**config.mk**
```make
export PLATFORM = ihp-sg13g2
export DESIGN_NAME = gray_cnt_tx
export DESIGN_NICKNAME = d
export VERILOG_FILES = /design/src/rtl/gray_pkg.sv /design/src/rtl/gray_step_check.sv /design/src/rtl/gray_cnt_tx.sv
export SDC_FILE = /design/constraint.sdc
export NUM_CORES = 1
export LEC_CHECK = 0
export BUFFER_PORTS_ARGS = -buffer_cell sg13g2_buf_2
export CORE_AREA = 25 25 88 91
export CTS_CLUSTER_SIZE = 8
export DETAILED_ROUTE_END_ITERATION = 6
export DIE_AREA = 0 0 113 116
export PLACE_DENSITY_LB_ADDON = 0.15
export SLEW_MARGIN = 5
export SYNTH_ARGS = -nofsm -noshare
export SYNTH_HDL_FRONTEND = slang
export SYNTH_SLANG_ARGS = --single-unit
```
**constraint.sdc**
```tcl
create_clock -name clk_i -period 1.45 [get_ports clk_i]
set_input_delay 0.2175 -clock clk_i [delete_from_list [all_inputs] [get_ports clk_i]]
set_output_delay 0.2175 -clock clk_i [all_outputs]
set_load 0.01 [all_outputs]
```
**src/rtl/gray_pkg.sv**
```systemverilog
// Shared types and helpers for the Gray-coded value stream (producer and step checker).
// bin2gray_f works on a wide container; callers zero-extend and keep their own low bits.
package gray_pkg;

    localparam int GRAY_MAX_W = 64;

    typedef enum logic {S_EMPTY, S_FULL} gray_tx_state_t;

    function automatic logic [GRAY_MAX_W-1:0] bin2gray_f(input logic [GRAY_MAX_W-1:0] bin);
        return bin ^ (bin >> 1);
    endfunction

endpackage

```
**src/rtl/gray_step_check.sv**
```systemverilog
// Purpose: flags a qualified Gray code pair whose codes differ in other than exactly one bit.
// Latency: combinational error pulse; backpressure: none, the caller qualifies with chk_vld.
module gray_step_check #(
    parameter int WIDTH = 4
) (
    input  logic [WIDTH-1:0] prev_code,
    input  logic [WIDTH-1:0] curr_code,
    input  logic             chk_vld,
    output logic             err_pulse
);

    assign err_pulse = chk_vld && ($countones(prev_code ^ curr_code) != 1);

endmodule

```
**src/rtl/gray_cnt_tx.sv**
```systemverilog
// Purpose: up/down binary counter presenting each new value as a registered Gray code (GRAY_CNT_TX_STEP_CHECK_EN adds sticky err_o).
// Latency: 1 cycle from accepted load/step to code; backpressure: requests wait while out_valid_o && !out_ready_i.
import gray_pkg::*;

module gray_cnt_tx #(
    parameter int               WIDTH     = 4,
    parameter logic [WIDTH-1:0] RESET_VAL = '0
) (
    input  logic             clk_i,
    input  logic             rst_i,
    input  logic             en_i,
    input  logic             dir_i,
    input  logic             load_i,
    input  logic [WIDTH-1:0] load_val_i,
    output logic             out_valid_o,
    input  logic             out_ready_i,
    output logic [WIDTH-1:0] out_gray_o,
    output logic             wrap_o
`ifdef GRAY_CNT_TX_STEP_CHECK_EN
    ,
    output logic             err_o
`endif
);

    gray_tx_state_t         state_q;
    logic [WIDTH-1:0]       bin_cnt_q;
    logic [WIDTH-1:0]       out_gray_q;
    logic                   wrap_q;

    logic [WIDTH-1:0]       bin_nxt;
    logic                   wrap_nxt;
    logic                   free;
    logic                   load_acc;
    logic                   step_acc;
    logic [GRAY_MAX_W-1:0]  load_wide;
    logic [GRAY_MAX_W-1:0]  step_wide;
    logic [GRAY_MAX_W-1:0]  load_gw;
    logic [GRAY_MAX_W-1:0]  step_gw;
    logic                   unused_gray_hi;

    assign free     = (state_q == S_EMPTY) || out_ready_i;
    assign load_acc = free && load_i;
    // Load wins; a simultaneous step stays pending for a later cycle.
    assign step_acc = free && en_i && !load_i;

    always_comb begin
        bin_nxt   = dir_i ? bin_cnt_q + WIDTH'(1) : bin_cnt_q - WIDTH'(1);
        wrap_nxt  = dir_i ? (bin_cnt_q == '1) : (bin_cnt_q == '0);
        load_wide = '0;
        load_wide[WIDTH-1:0] = load_val_i;
        step_wide = '0;
        step_wide[WIDTH-1:0] = bin_nxt;
        load_gw   = bin2gray_f(load_wide);
        step_gw   = bin2gray_f(step_wide);
    end

    assign unused_gray_hi = ^{load_gw[GRAY_MAX_W-1:WIDTH], step_gw[GRAY_MAX_W-1:WIDTH]};

    always_ff @(posedge clk_i) begin
        if (rst_i) begin
            state_q    <= S_EMPTY;
            bin_cnt_q  <= RESET_VAL;
            out_gray_q <= '0;
            wrap_q     <= 1'b0;
        end else if (load_acc) begin
            state_q    <= S_FULL;
            bin_cnt_q  <= load_val_i;
            out_gray_q <= load_gw[WIDTH-1:0];
            wrap_q     <= 1'b0;
        end else if (step_acc) begin
            state_q    <= S_FULL;
            bin_cnt_q  <= bin_nxt;
            out_gray_q <= step_gw[WIDTH-1:0];
            wrap_q     <= wrap_nxt;
        end else if (out_ready_i) begin
            state_q    <= S_EMPTY;
        end
    end

    assign out_valid_o = (state_q == S_FULL);
    assign out_gray_o  = out_gray_q;
    assign wrap_o      = wrap_q;

`ifdef GRAY_CNT_TX_STEP_CHECK_EN
    logic [WIDTH-1:0] prev_code_q;
    logic             ref_vld_q;
    logic             chk_q;
    logic             err_q;
    logic             err_pulse;

    // The first code after reset has no trusted predecessor; loads just re-anchor the reference.
    always_ff @(posedge clk_i) begin
        if (rst_i) begin
            prev_code_q <= '0;
            ref_vld_q   <= 1'b0;
            chk_q       <= 1'b0;
            err_q       <= 1'b0;
        end else begin
            chk_q <= step_acc && ref_vld_q;
            if (step_acc) begin
                prev_code_q <= out_gray_q;
            end
            if (load_acc || step_acc) begin
                ref_vld_q <= 1'b1;
            end
            err_q <= err_q | err_pulse;
        end
    end

    gray_step_check #(
        .WIDTH (WIDTH)
    ) u_chk (
        .prev_code (prev_code_q),
        .curr_code (out_gray_q),
        .chk_vld   (chk_q),
        .err_pulse (err_pulse)
    );

    assign err_o = err_q;
`endif

endmodule

```
==> results of run 1 <==
logic make-up (layout without fill, tap and decap cells):
| family | Yosys count | count (layout) | share of synthesized area [%] |
|---|---|---|---|
| compound gates | 25 | 25 | 20.5 |
| simple gates | 32 | 32 | 26.3 |
| flops | 9 | 9 | 35.8 |
| buf+inv | 9 | 26 | 8.56 |
| xor+xnor | 7 | 7 | 8.26 |
| other cells | 1 | 9 | 0.590 |
worst max path at each step:
| stage | startpoint | endpoint | depth (start not counted) |
|---|---|---|---|
| global route | bin_cnt_q[1] | bin_cnt_q[3] | 5 |
| finish | bin_cnt_q[1] | bin_cnt_q[3] | 5 |
| CTS | bin_cnt_q[1] | bin_cnt_q[3] | 5 |
| floorplan | out_valid_o | bin_cnt_q[3] | 5 |
| global placement | out_ready_i | bin_cnt_q[1] | 6 |
| detailed placement | out_ready_i | bin_cnt_q[1] | 6 |
metrics by stage:
stage          hold slack, ps  instance area, um^2  setup slack (ps)  cells  util [%]
6_report                  209                 1400               451    108      34.9
5_1_grt                   195                 1400               365    108      34.9
4_1_cts                   203                 1400               457    108      34.9
3_5_place_dp              295                 1370               462    104      34.1
3_3_place_gp              294                 1370               463    104      34.1
2_1_floorplan             298                 1290               590     91         -
routing by layer:
layer   global-route usage [%]  vias to the layer above
Metal3                    4.65                        8
Metal5                       0                        -
Metal1                       -                      339
Metal2                    6.72                      288
Metal4                       0                        0
flip-flops by register name, summed over array words and instances (netlist names):
register,cells
bin_cnt_q,4
out_gray_o,3
out_valid_o,1
wrap_o,1
placed cells by master, fill, tap and decap left out:
cell	count
nor2b_1	2
a221oi_1	2
buf_2	18
nor2_2	1
nand3b_1	3
tiehi	9
nor3_1	4
or2_1	1
nand4_1	1
xor2_1	3
xnor2_1	4
and3_1	2
a21o_1	3
buf_1	5
inv_1	3
nand2b_1	2
nor2_1	5
nor4_2	1
or4_1	1
nand3_1	2
and2_1	3
nand2_1	2
nor2b_2	1
dfrbpq_1	9
a21oi_1	10
a22oi_1	2
nor4_1	1
o21ai_1	8
critical path, cell delays in order, from the launching register on:
cell,delay (ps)
dfrbpq_1,220
buf_1,160
nand4_1,150
nor2b_1,120
a221oi_1,150
a21oi_1,90
power by group through the flow:
stage | clock (mW) | combinational (mW) | sequential, mW
after detailed placement | 0 | 0.119 | 0.378
after global placement | 0 | 0.119 | 0.378
final | 0.106 | 0.118 | 0.371
after global routing | 0.125 | 0.134 | 0.373
after CTS | 0.113 | 0.120 | 0.371
after floorplan | 0 | 0.0920 | 0.376
Yosys cell counts, types with 2 or more instances:
master and count:
nand3b_1 3, nand3_1 2, a21o_1 3, inv_1 2
a21oi_1 10, xor2_1 3, nor2b_1 2, buf_8 2
and2_1 3, a221oi_1 2, buf_2 2, nand2b_1 2
o21ai_1 8, nor3_1 4, nand2_1 2, buf_1 2
and3_1 2, nor2_1 5, a22oi_1 2, dfrbpq_1 9
xnor2_1 4
final cells by class:
cell class / instances / area [um^2]
Clock buffer: 3 / 27.2
Fill cell: 274 / 2610
Sequential cell: 9 / 441
Tie cell: 9 / 65.3
Multi-Input combinational cell: 64 / 677
Inverter: 2 / 10.9
Timing Repair Buffer: 20 / 172
Clock inverter: 1 / 5.44
==> summary.txt, run 1 <==
Outcome
  • Result of the run: finished, final reports clean

Route
  • Total routed wirelength: 2.45 mm
  • Initial detailed-routing violation count: 60
  • Drt first pass iters: 3
  • Number of vias per cell after detailed routing: 5.88
  • Highest layer used for signal routing: Metal4
  • Routed Metal4 length: 33 um
  • Wire length the detailed router placed on Metal2: 1.31 mm
  • Number of nets with antenna violations after routing: 0
  • DRC violations left: 0
  • Wire length on Metal3: 1.11 mm
  • Post-detailed-route wirelength per cell: 22.7 um
  • Vias after detailed routing: 635

Clock network
  • Clock sink total: 9
  • CTS tree: done
  • Number of hold-repair buffers added at the cts stage: 0
  • Number of buffers created by CTS: 3
  • Post-cts repair resize count: 0
  • Skew-Pair Late Insertion Delay: 170 ps
  • Setup repair bufs after CTS: 0
  • Clock transition at the register clock pins on the worst setup and hold paths after CTS: 70 ps
  • Clock Tree Buf Depth: 2
  • Total number of H-tree levels: 1
  • Cell chosen for the clock root: buf_2

Critical path
  • Start-to-end type of the worst setup path: reg2reg
  • Startpoint of the lowest-slack register-to-register path: bin_cnt_q[1]
  • Crit path required time: 1500 ps
  • Peak fanout along the critical path: 7
  • Crit path DAT: 1050 ps
  • Worst reg-to-reg setup slack: 450 ps
  • Setup crit start kind: register
  • Reg-to-Reg End: bin_cnt_q[3]
  • Sort of element at the end of the critical path: register
  • Worst-case reg-to-reg path depth: 5

STA
  • Slew Viols, Final: 0
  • Worst Skew: 4.06 ps
  • Number of setup violations in the final report: 0
  • Final critical delay including setup and external delays: 999 ps
  • Final period util: 68.9%
  • Headroom to the max-slew limit: 93.7%
  • Final number of hold-violating endpoints: 0
  • Peak Freq: 1000 MHz
  • Number of max-fanout violations in the final report: 0
  • Setup_tns: 0 ps
  • Unrepaired setup endpoints after global routing: no
  • Slew at the pin with the worst max-slew slack: 157 ps

Yosys
  • Most used flip-flop cell after synthesis: dfrbpq_1
  • Cell area after technology mapping: 1230 um^2
  • Ys Warns: 1
  • Count of cell types in the netlist: 30
  • Syn avg cell area: between 10 and 15 um^2
  • Flops & latches, synth: 9
  • Fraction of the yosys area taken by sequential cells: 35.8%
  • Post-synth top area share: approximately 36%
  • Post-synth top area cell: dfrbpq_1
  • Cells taking the most area after synthesis: dfrbpq_1 36%, a21oi_1 7.4%, o21ai_1 5.9%
  • Gate Count Post-Synth: 83

Global routing
  • Global-route wire length before repair: 3.97 mm
  • Pin count of the biggest net entering global routing: 9
  • Sum of overflow across all layers after global routing: 0
  • Number of antenna violations at the first check in global routing: 0
  • Global router's overall resource usage: ~2.8%
  • Vias in the first global route: just under 700

Power
  • Fraction of power spent switching nets: 23.3%
  • Static power due to leakage: 167 nW
  • Switching Power: 0.139 mW
  • Peak supply drop: ~1500 uV
  • Sequential power share: 62.3%
  • Combinational share of power: 19.9%
  • PwrDens: 426 nW/um^2
  • Internal power: 0.457 mW
  • Post-layout power: 0.596 mW
  • Clock share of power: 17.9%

Hold path
  • Number of cells on the worst hold path: 2
  • Hold worst-path end: out_valid_o
  • Hold path startpoint: rst_i
  • Type of the worst min-delay path: in2reg

Placement
  • Placer's final routability congestion estimate: 0.484
  • Number of buffer cells added on primary ports: 15
  • DP HPWL: 2.01 mm

Floorplan
  • Area enclosed by the die boundary: ~13000 um^2
  • Core Area: between 4000 and 5000 um^2
  • I/O pin cnt: 16
  • Inserted tap cell count: 0
  • Row count: 17
  • Die width: 113 um
  • Die boundary height: about 120 um
  • Initial Utilization: just over 30%

Cells and area
  • Signed area change from the synthesized netlist to the final layout: 13.7%
  • Number of antenna repair diodes: 0
  • Final layout net count: 119
  • Layout cell share with drive strength beyond 1: 19.4%

Run
  • Max-capacitance violation count: 0
Power figures use the tool's default switching activity.
==> run 2: changes to the inputs <==
==> constraint.sdc (replaced) <==
create_clock -name clk_i -period 0.82 [get_ports clk_i]
set_input_delay 0.123 -clock clk_i [delete_from_list [all_inputs] [get_ports clk_i]]
set_output_delay 0.123 -clock clk_i [all_outputs]
set_load 0.01 [all_outputs]
==> summary.txt, run 2 (synthesized netlist as in run 1, its figures left out) <==
Outcome
  • Result of the run: complete, but fails checks
  • Failing checks: setup timing

Floorplan
  • Die width: 113 um (unchanged)
  • Core Area: 4010 um^2 (unchanged)
  • I/O pin cnt: 16 (unchanged)
  • Row count: 17 (unchanged)
  • Inserted tap cell count: 0 (unchanged)
  • Die boundary height: 116 um (unchanged)
  • Initial Utilization: 30.7% (unchanged)
  • Area enclosed by the die boundary: 13100 um^2 (unchanged)

STA
  • Number of setup violations in the final report: 4 (+4)
  • Number of max-fanout violations in the final report: 0 (unchanged)
  • Worst Skew: 0.417 ps (-3.64 ps)
  • Slew Viols, Final: 0 (unchanged)
  • Unrepaired setup endpoints after global routing: yes
  • Final number of hold-violating endpoints: 0 (unchanged)
  • Slew at the pin with the worst max-slew slack: 145 ps (-11.5 ps)
  • Peak Freq: 1170 MHz (+17%)
  • Final period util: 104% (+35 points)
  • Final setup margin: -32.8 ps (-484 ps)
  • Setup_tns: -91.1 ps (-91.1 ps)
  • Headroom to the max-slew limit: 94.2% (+0.46 points)
  • Final critical delay including setup and external delays: 853 ps (-146 ps)

Placement
  • Placer's final routability congestion estimate: 0.483 (-0.23%)
  • Post-detailed-placement cell area: 1510 um^2 (+10%)
  • DP HPWL: 2.15 mm (+7.1%)
  • Placed Cells: 121 (+16%)
  • Number of buffer cells added on primary ports: 15 (unchanged)

Critical path
  • Worst reg-to-reg setup slack: -30 ps (-480 ps)
  • Crit path required time: 870 ps (-630 ps)
  • Crit path DAT: 900 ps (-150 ps)
  • Worst setup startpoint: out_valid_o
  • Sort of element at the end of the critical path: register
  • Setup crit start kind: register
  • Startpoint of the lowest-slack register-to-register path: out_valid_o
  • Peak fanout along the critical path: 6 (-1)
  • CP peak stage delay: 210 ps (about the same)
  • Worst path cell trace: nor2b_2 > or2_2 > or4_1 > a21oi_1
  • Library cell contributing the largest single delay on the critical path: or4_1
  • Start-to-end type of the worst setup path: reg2reg

Power
  • Static power due to leakage: 152 nW (-8.8%)
  • PwrDens: 680 nW/um^2 (+60%)
  • Peak supply drop: 5670 uV (+280%)
  • Post-layout power: 1.12 mW (+88%)

Cells and area
  • Layout fillers: 273 (-0.36%)
  • Commonest non-fill, non-tap cells in the layout: 22 x buf_1, 20 x buf_2, 9 x a21oi_1, 9 x tiehi, 8 x o21ai_1
  • Max reg flops: 4 (unchanged)
  • Most common library cell in the layout ignoring fill and taps: buf_1
  • Area of combinational cells with multiple inputs: 724 um^2 (+7.0%)
  • Area of all placed cells without fillers: 1650 um^2 (+18%)
  • Post-route insts no fill: 130 (+20%)
  • Number of antenna repair diodes: 0 (unchanged)
  • Largest register by flop count: bin_cnt_q
  • Sequential cell area in the final layout: 448 um^2 (+1.6%)
  • Signed area change from the synthesized netlist to the final layout: 33.9%
  • Final layout net count: 141 (+18%)
  • Layout cell share with drive strength beyond 1: 30.0% (+11 points)

Clock network
  • Clock sink total: 9 (unchanged)
  • Clock transition at the register clock pins on the worst setup and hold paths after CTS: 60 ps (about the same)
  • CTS tree: done
  • Skew-Pair Late Insertion Delay: 170 ps (about the same)
  • Number of buffers created by CTS: 3 (unchanged)
  • Cell chosen for the clock root: buf_2
  • Clock Tree Buf Depth: 2 (unchanged)
  • Total number of H-tree levels: 1 (unchanged)

Global routing
  • Vias in the first global route: 702 (+3.1%)
  • Number of antenna violations at the first check in global routing: 0 (unchanged)
  • Global-route wire length before repair: 4.29 mm (+8.2%)
  • Pin count of the biggest net entering global routing: 9 (unchanged)
  • Sum of overflow across all layers after global routing: 0 (unchanged)
  • Global router's overall resource usage: 2.97% (+0.18 points)

Hold path
  • Hold path startpoint: rst_i
  • Type of the worst min-delay path: in2reg

Route
  • Vias after detailed routing: 690 (+8.7%)
  • Highest layer used for signal routing: Metal4
  • Post-detailed-route wirelength per cell: 21.0 um (-7.7%)
  • Wire length the detailed router placed on Metal2: 1.53 mm (+17%)
  • Number of nets with antenna violations after routing: 0 (unchanged)
  • Initial detailed-routing violation count: 35 (-42%)
  • Drt first pass iters: 4 (+1)
  • Total routed wirelength: 2.72 mm (+11%)
  • Number of vias per cell after detailed routing: 5.31 (-9.7%)
  • Routed Metal4 length: 35 um (+6.1%)
  • DRC violations left: 0 (unchanged)
  • Wire length on Metal3: 1.16 mm (+4.6%)

Run
  • Max-capacitance violation count: 0 (unchanged)
[run 2: cell count changes in the layout (fill, tap and decap cells not counted), sizes merged]
cell,previous run,this run
buf,23,45
[run 2: routing by layer]
layer	GRT usage, %	vias up
Metal1	-	385
Metal2	7.31	294
Metal3	4.82	11
Metal4	0	0
Metal5	0	-
[run 2: final cells by class]
class,count,share of cell area [%]
multi-input combinational,64,43.9
sequential,9,27.2
clock inverter,1,0.330
timing repair buffer,42,22.2
tie,9,3.96
clock buffer,3,1.65
inverter,2,0.661
[run 2: where the power goes]
part	total, mW	internal, mW	switching (mW)
Clock	0.187	0.0767	0.110
Sequential	0.665	0.642	0.0239
Combinational	0.268	0.138	0.130
[run 2: through the flow]
step / utilization, % / hold WS (ps) / worst slack [ps]
finish: 41.1 / 130 / -32.8
global route: 41.1 / 121 / -100
CTS: 39.6 / 124 / -29.4
detailed placement: 37.6 / 290 / -87.8
global placement: 37.6 / 286 / -83.6
floorplan: - / 279 / -27.7
[run 2: final timing paths]
kind,endpoint,cells past startpoint
min reg2reg,out_gray_o[0],2
max reg2reg,bin_cnt_q[3],4
min,bin_cnt_q[2],2
max,bin_cnt_q[3],4
[run 2: worst max-delay path: cells and delay by family, from the launching register on]
family | cells | cell delay (ps)
compound gates | 1 | 60
flops | 1 | 200
simple gates | 3 | 460
[run 2: what timing repair did]
item                       in CTS  in global routing
pin swaps                       6                 10
resized for setup               7                  9
setup buffers                   3                  3
hold buffers                    0                  0
setup endpoints to repair       7                  7
==> run 3: changes to the inputs <==
==> constraint.sdc (replaced) <==
create_clock -name clk_i -period 0.9 [get_ports clk_i]
set_input_delay 0.135 -clock clk_i [delete_from_list [all_inputs] [get_ports clk_i]]
set_output_delay 0.135 -clock clk_i [all_outputs]
set_load 0.01 [all_outputs]
==> summary.txt, run 3 (synthesized netlist as in run 1, its figures left out) <==
STA
  • Setup_tns: 0 ps (+91.1 ps)
  • Final period util: 94.3% (-9.7 points)
  • Peak Freq: 1180 MHz (+0.47%)
  • Headroom to the max-slew limit: 94.2% (about the same)
  • Number of max-fanout violations in the final report: 0 (unchanged)
  • Number of setup violations in the final report: 0 (-4)
  • Final number of hold-violating endpoints: 0 (unchanged)
  • Unrepaired setup endpoints after global routing: yes
  • Slew Viols, Final: 0 (unchanged)
  • Final critical delay including setup and external delays: 849 ps (-3.96 ps)
  • Worst Hold Slack: 135 ps (+4.68 ps)
  • Slew at the pin with the worst max-slew slack: 145 ps (+0.00620 ps)
  • Worst Skew: 4.89 ps (+4.47 ps)

Cells and area
  • Layout fillers: 277 (+1.5%)
  • Largest register by flop count: bin_cnt_q
  • Signed area change from the synthesized netlist to the final layout: 24.2%
  • Commonest non-fill, non-tap cells in the layout: 21 x buf_2, 14 x buf_1, 9 x a21oi_1, 9 x tiehi, 8 x o21ai_1
  • Number of antenna repair diodes: 0 (unchanged)
  • Most common library cell in the layout ignoring fill and taps: buf_2
  • Layout cell share with drive strength beyond 1: 27.3% (-2.7 points)
  • Post-route insts no fill: 121 (-6.9%)
  • Final layout net count: 132 (-6.4%)
  • Max reg flops: 4 (unchanged)

Placement
  • Placer's final routability congestion estimate: 0.483 (about the same)
  • Number of buffer cells added on primary ports: 15 (unchanged)
  • Placed Cells: 113 (-6.6%)
  • DP HPWL: 2.20 mm (+2.2%)

Critical path
  • Library cell contributing the largest single delay on the critical path: dfrbpq_2
  • Sort of element at the end of the critical path: register
  • Worst setup startpoint: bin_cnt_q[1]
  • Crit path required time: 950 ps (+80 ps)
  • Startpoint of the lowest-slack register-to-register path: bin_cnt_q[1]
  • Setup crit start kind: register
  • CP peak stage delay: 230 ps (+20 ps)
  • Worst path cell trace: buf_4 > o21ai_1 > nor2b_1 > xnor2_1 > a21o_1
  • Peak fanout along the critical path: 6 (unchanged)
  • Family with the most delay on the worst path: flip-flops
  • Start-to-end type of the worst setup path: reg2reg
  • Worst path bufs/invs: 1 (+1)
  • Crit path DAT: 900 ps (about the same)

Floorplan
  • Die width: 113 um (unchanged)
  • Inserted tap cell count: 0 (unchanged)
  • Area enclosed by the die boundary: 13100 um^2 (unchanged)
  • Die boundary height: 116 um (unchanged)
  • Row count: 17 (unchanged)
  • Initial Utilization: 30.7% (unchanged)
  • I/O pin cnt: 16 (unchanged)
  • Core Area: 4010 um^2 (unchanged)

Hold path
  • Hold path startpoint: rst_i
  • Type of the worst min-delay path: in2reg

Route
  • Post-detailed-route wirelength per cell: 22.0 um (+5.2%)
  • DRC violations left: 0 (unchanged)
  • Number of vias per cell after detailed routing: 5.67 (+6.8%)
  • Total routed wirelength: 2.67 mm (-2.1%)
  • Wire length on Metal3: 1.12 mm (-3.3%)
  • Drt first pass iters: 4 (unchanged)
  • Wire length the detailed router placed on Metal2: 1.42 mm (-7.5%)
  • Number of nets with antenna violations after routing: 0 (unchanged)
  • Vias after detailed routing: 686 (-0.58%)
  • Initial detailed-routing violation count: 29 (-17%)
  • Routed Metal4 length: 130 um (+270%)

Global routing
  • Vias in the first global route: 676 (-3.7%)
  • Number of antenna violations at the first check in global routing: 0 (unchanged)
  • Pin count of the biggest net entering global routing: 9 (unchanged)
  • Sum of overflow across all layers after global routing: 0 (unchanged)
  • Global router's overall resource usage: 2.98% (+0.0078 points)
  • Global-route wire length before repair: 4.23 mm (-1.4%)

Clock network
  • Cell chosen for the clock root: buf_2
  • Clock Tree Buf Depth: 2 (unchanged)
  • Clock sink total: 9 (unchanged)
  • Skew-Pair Late Insertion Delay: 160 ps (about the same)
  • Total number of H-tree levels: 1 (unchanged)
  • Clock transition at the register clock pins on the worst setup and hold paths after CTS: 60 ps (about the same)
  • CTS tree: done
  • Number of buffers created by CTS: 3 (unchanged)
  • Number of hold-repair buffers added at the cts stage: 0 (unchanged)

Power
  • Peak supply drop: 2460 uV (-57%)
  • Static power due to leakage: 158 nW (+4.0%)
  • PwrDens: 646 nW/um^2 (-5.0%)
  • Post-layout power: 0.987 mW (-12%)

Run
  • Max-capacitance violation count: 0 (unchanged)

Outcome
  • Result of the run: finished, final reports clean
==> run 3: final cells by class <==
type                    count  area [um^2]  area share (%)
repair buffers             33          279            18.3
flip-flops and latches      9          448            29.3
inverters                   2         10.9           0.713
tie cells                   9         65.3            4.28
clock inverters             1         5.44           0.356
multi-input cells          64          691            45.2
clock buffers               3         27.2            1.78
==> run 3: worst paths after layout <==
kind / endpoint / slack [ps] / cells after the start
hold / removal: out_valid_o / 130 / 2
setup / recovery: out_gray_o[1] / 50 / 5
hold reg to reg: out_gray_o[0] / 300 / 2
setup reg to reg: out_gray_o[1] / 50 / 5
==> run 3: per-stage QoR <==
step	util, %	cell area (um^2)	setup WS (ps)
after floorplan	-	1290	40.3
after global placement	35.8	1440	6.18
after detailed placement	35.8	1440	-19.5
after CTS	36.7	1470	22.4
after global routing	38.1	1530	-28.5
final	38.1	1530	51.1
==> run 3: layer usage <==
metal | GRT usage [%] | up-vias | part of all wire (%)
Metal1 | - | 366 | -
Metal2 | 7.91 | 296 | 53
Metal3 | 4.37 | 24 | 42
Metal4 | 0 | 0 | 4.9
Metal5 | 0 | - | 0
==> run 3: repair_timing <==
| item | in CTS | in global routing |
|---|---|---|
| endpoints found under the hold margin | 0 | 0 |
| pin swaps | 0 | 3 |
| setup buffers | 0 | 4 |
| resized for setup | 2 | 7 |
| setup endpoints to repair | 5 | 6 |
==> run 3: where the power goes <==
| group | total (mW) | switching [mW] | internal [mW] |
|---|---|---|---|
| combinational | 0.217 | 0.111 | 0.105 |
| clock | 0.166 | 0.0958 | 0.0698 |
| sequential | 0.605 | 0.0203 | 0.584 |
| total | 0.987 | 0.228 | 0.760 |
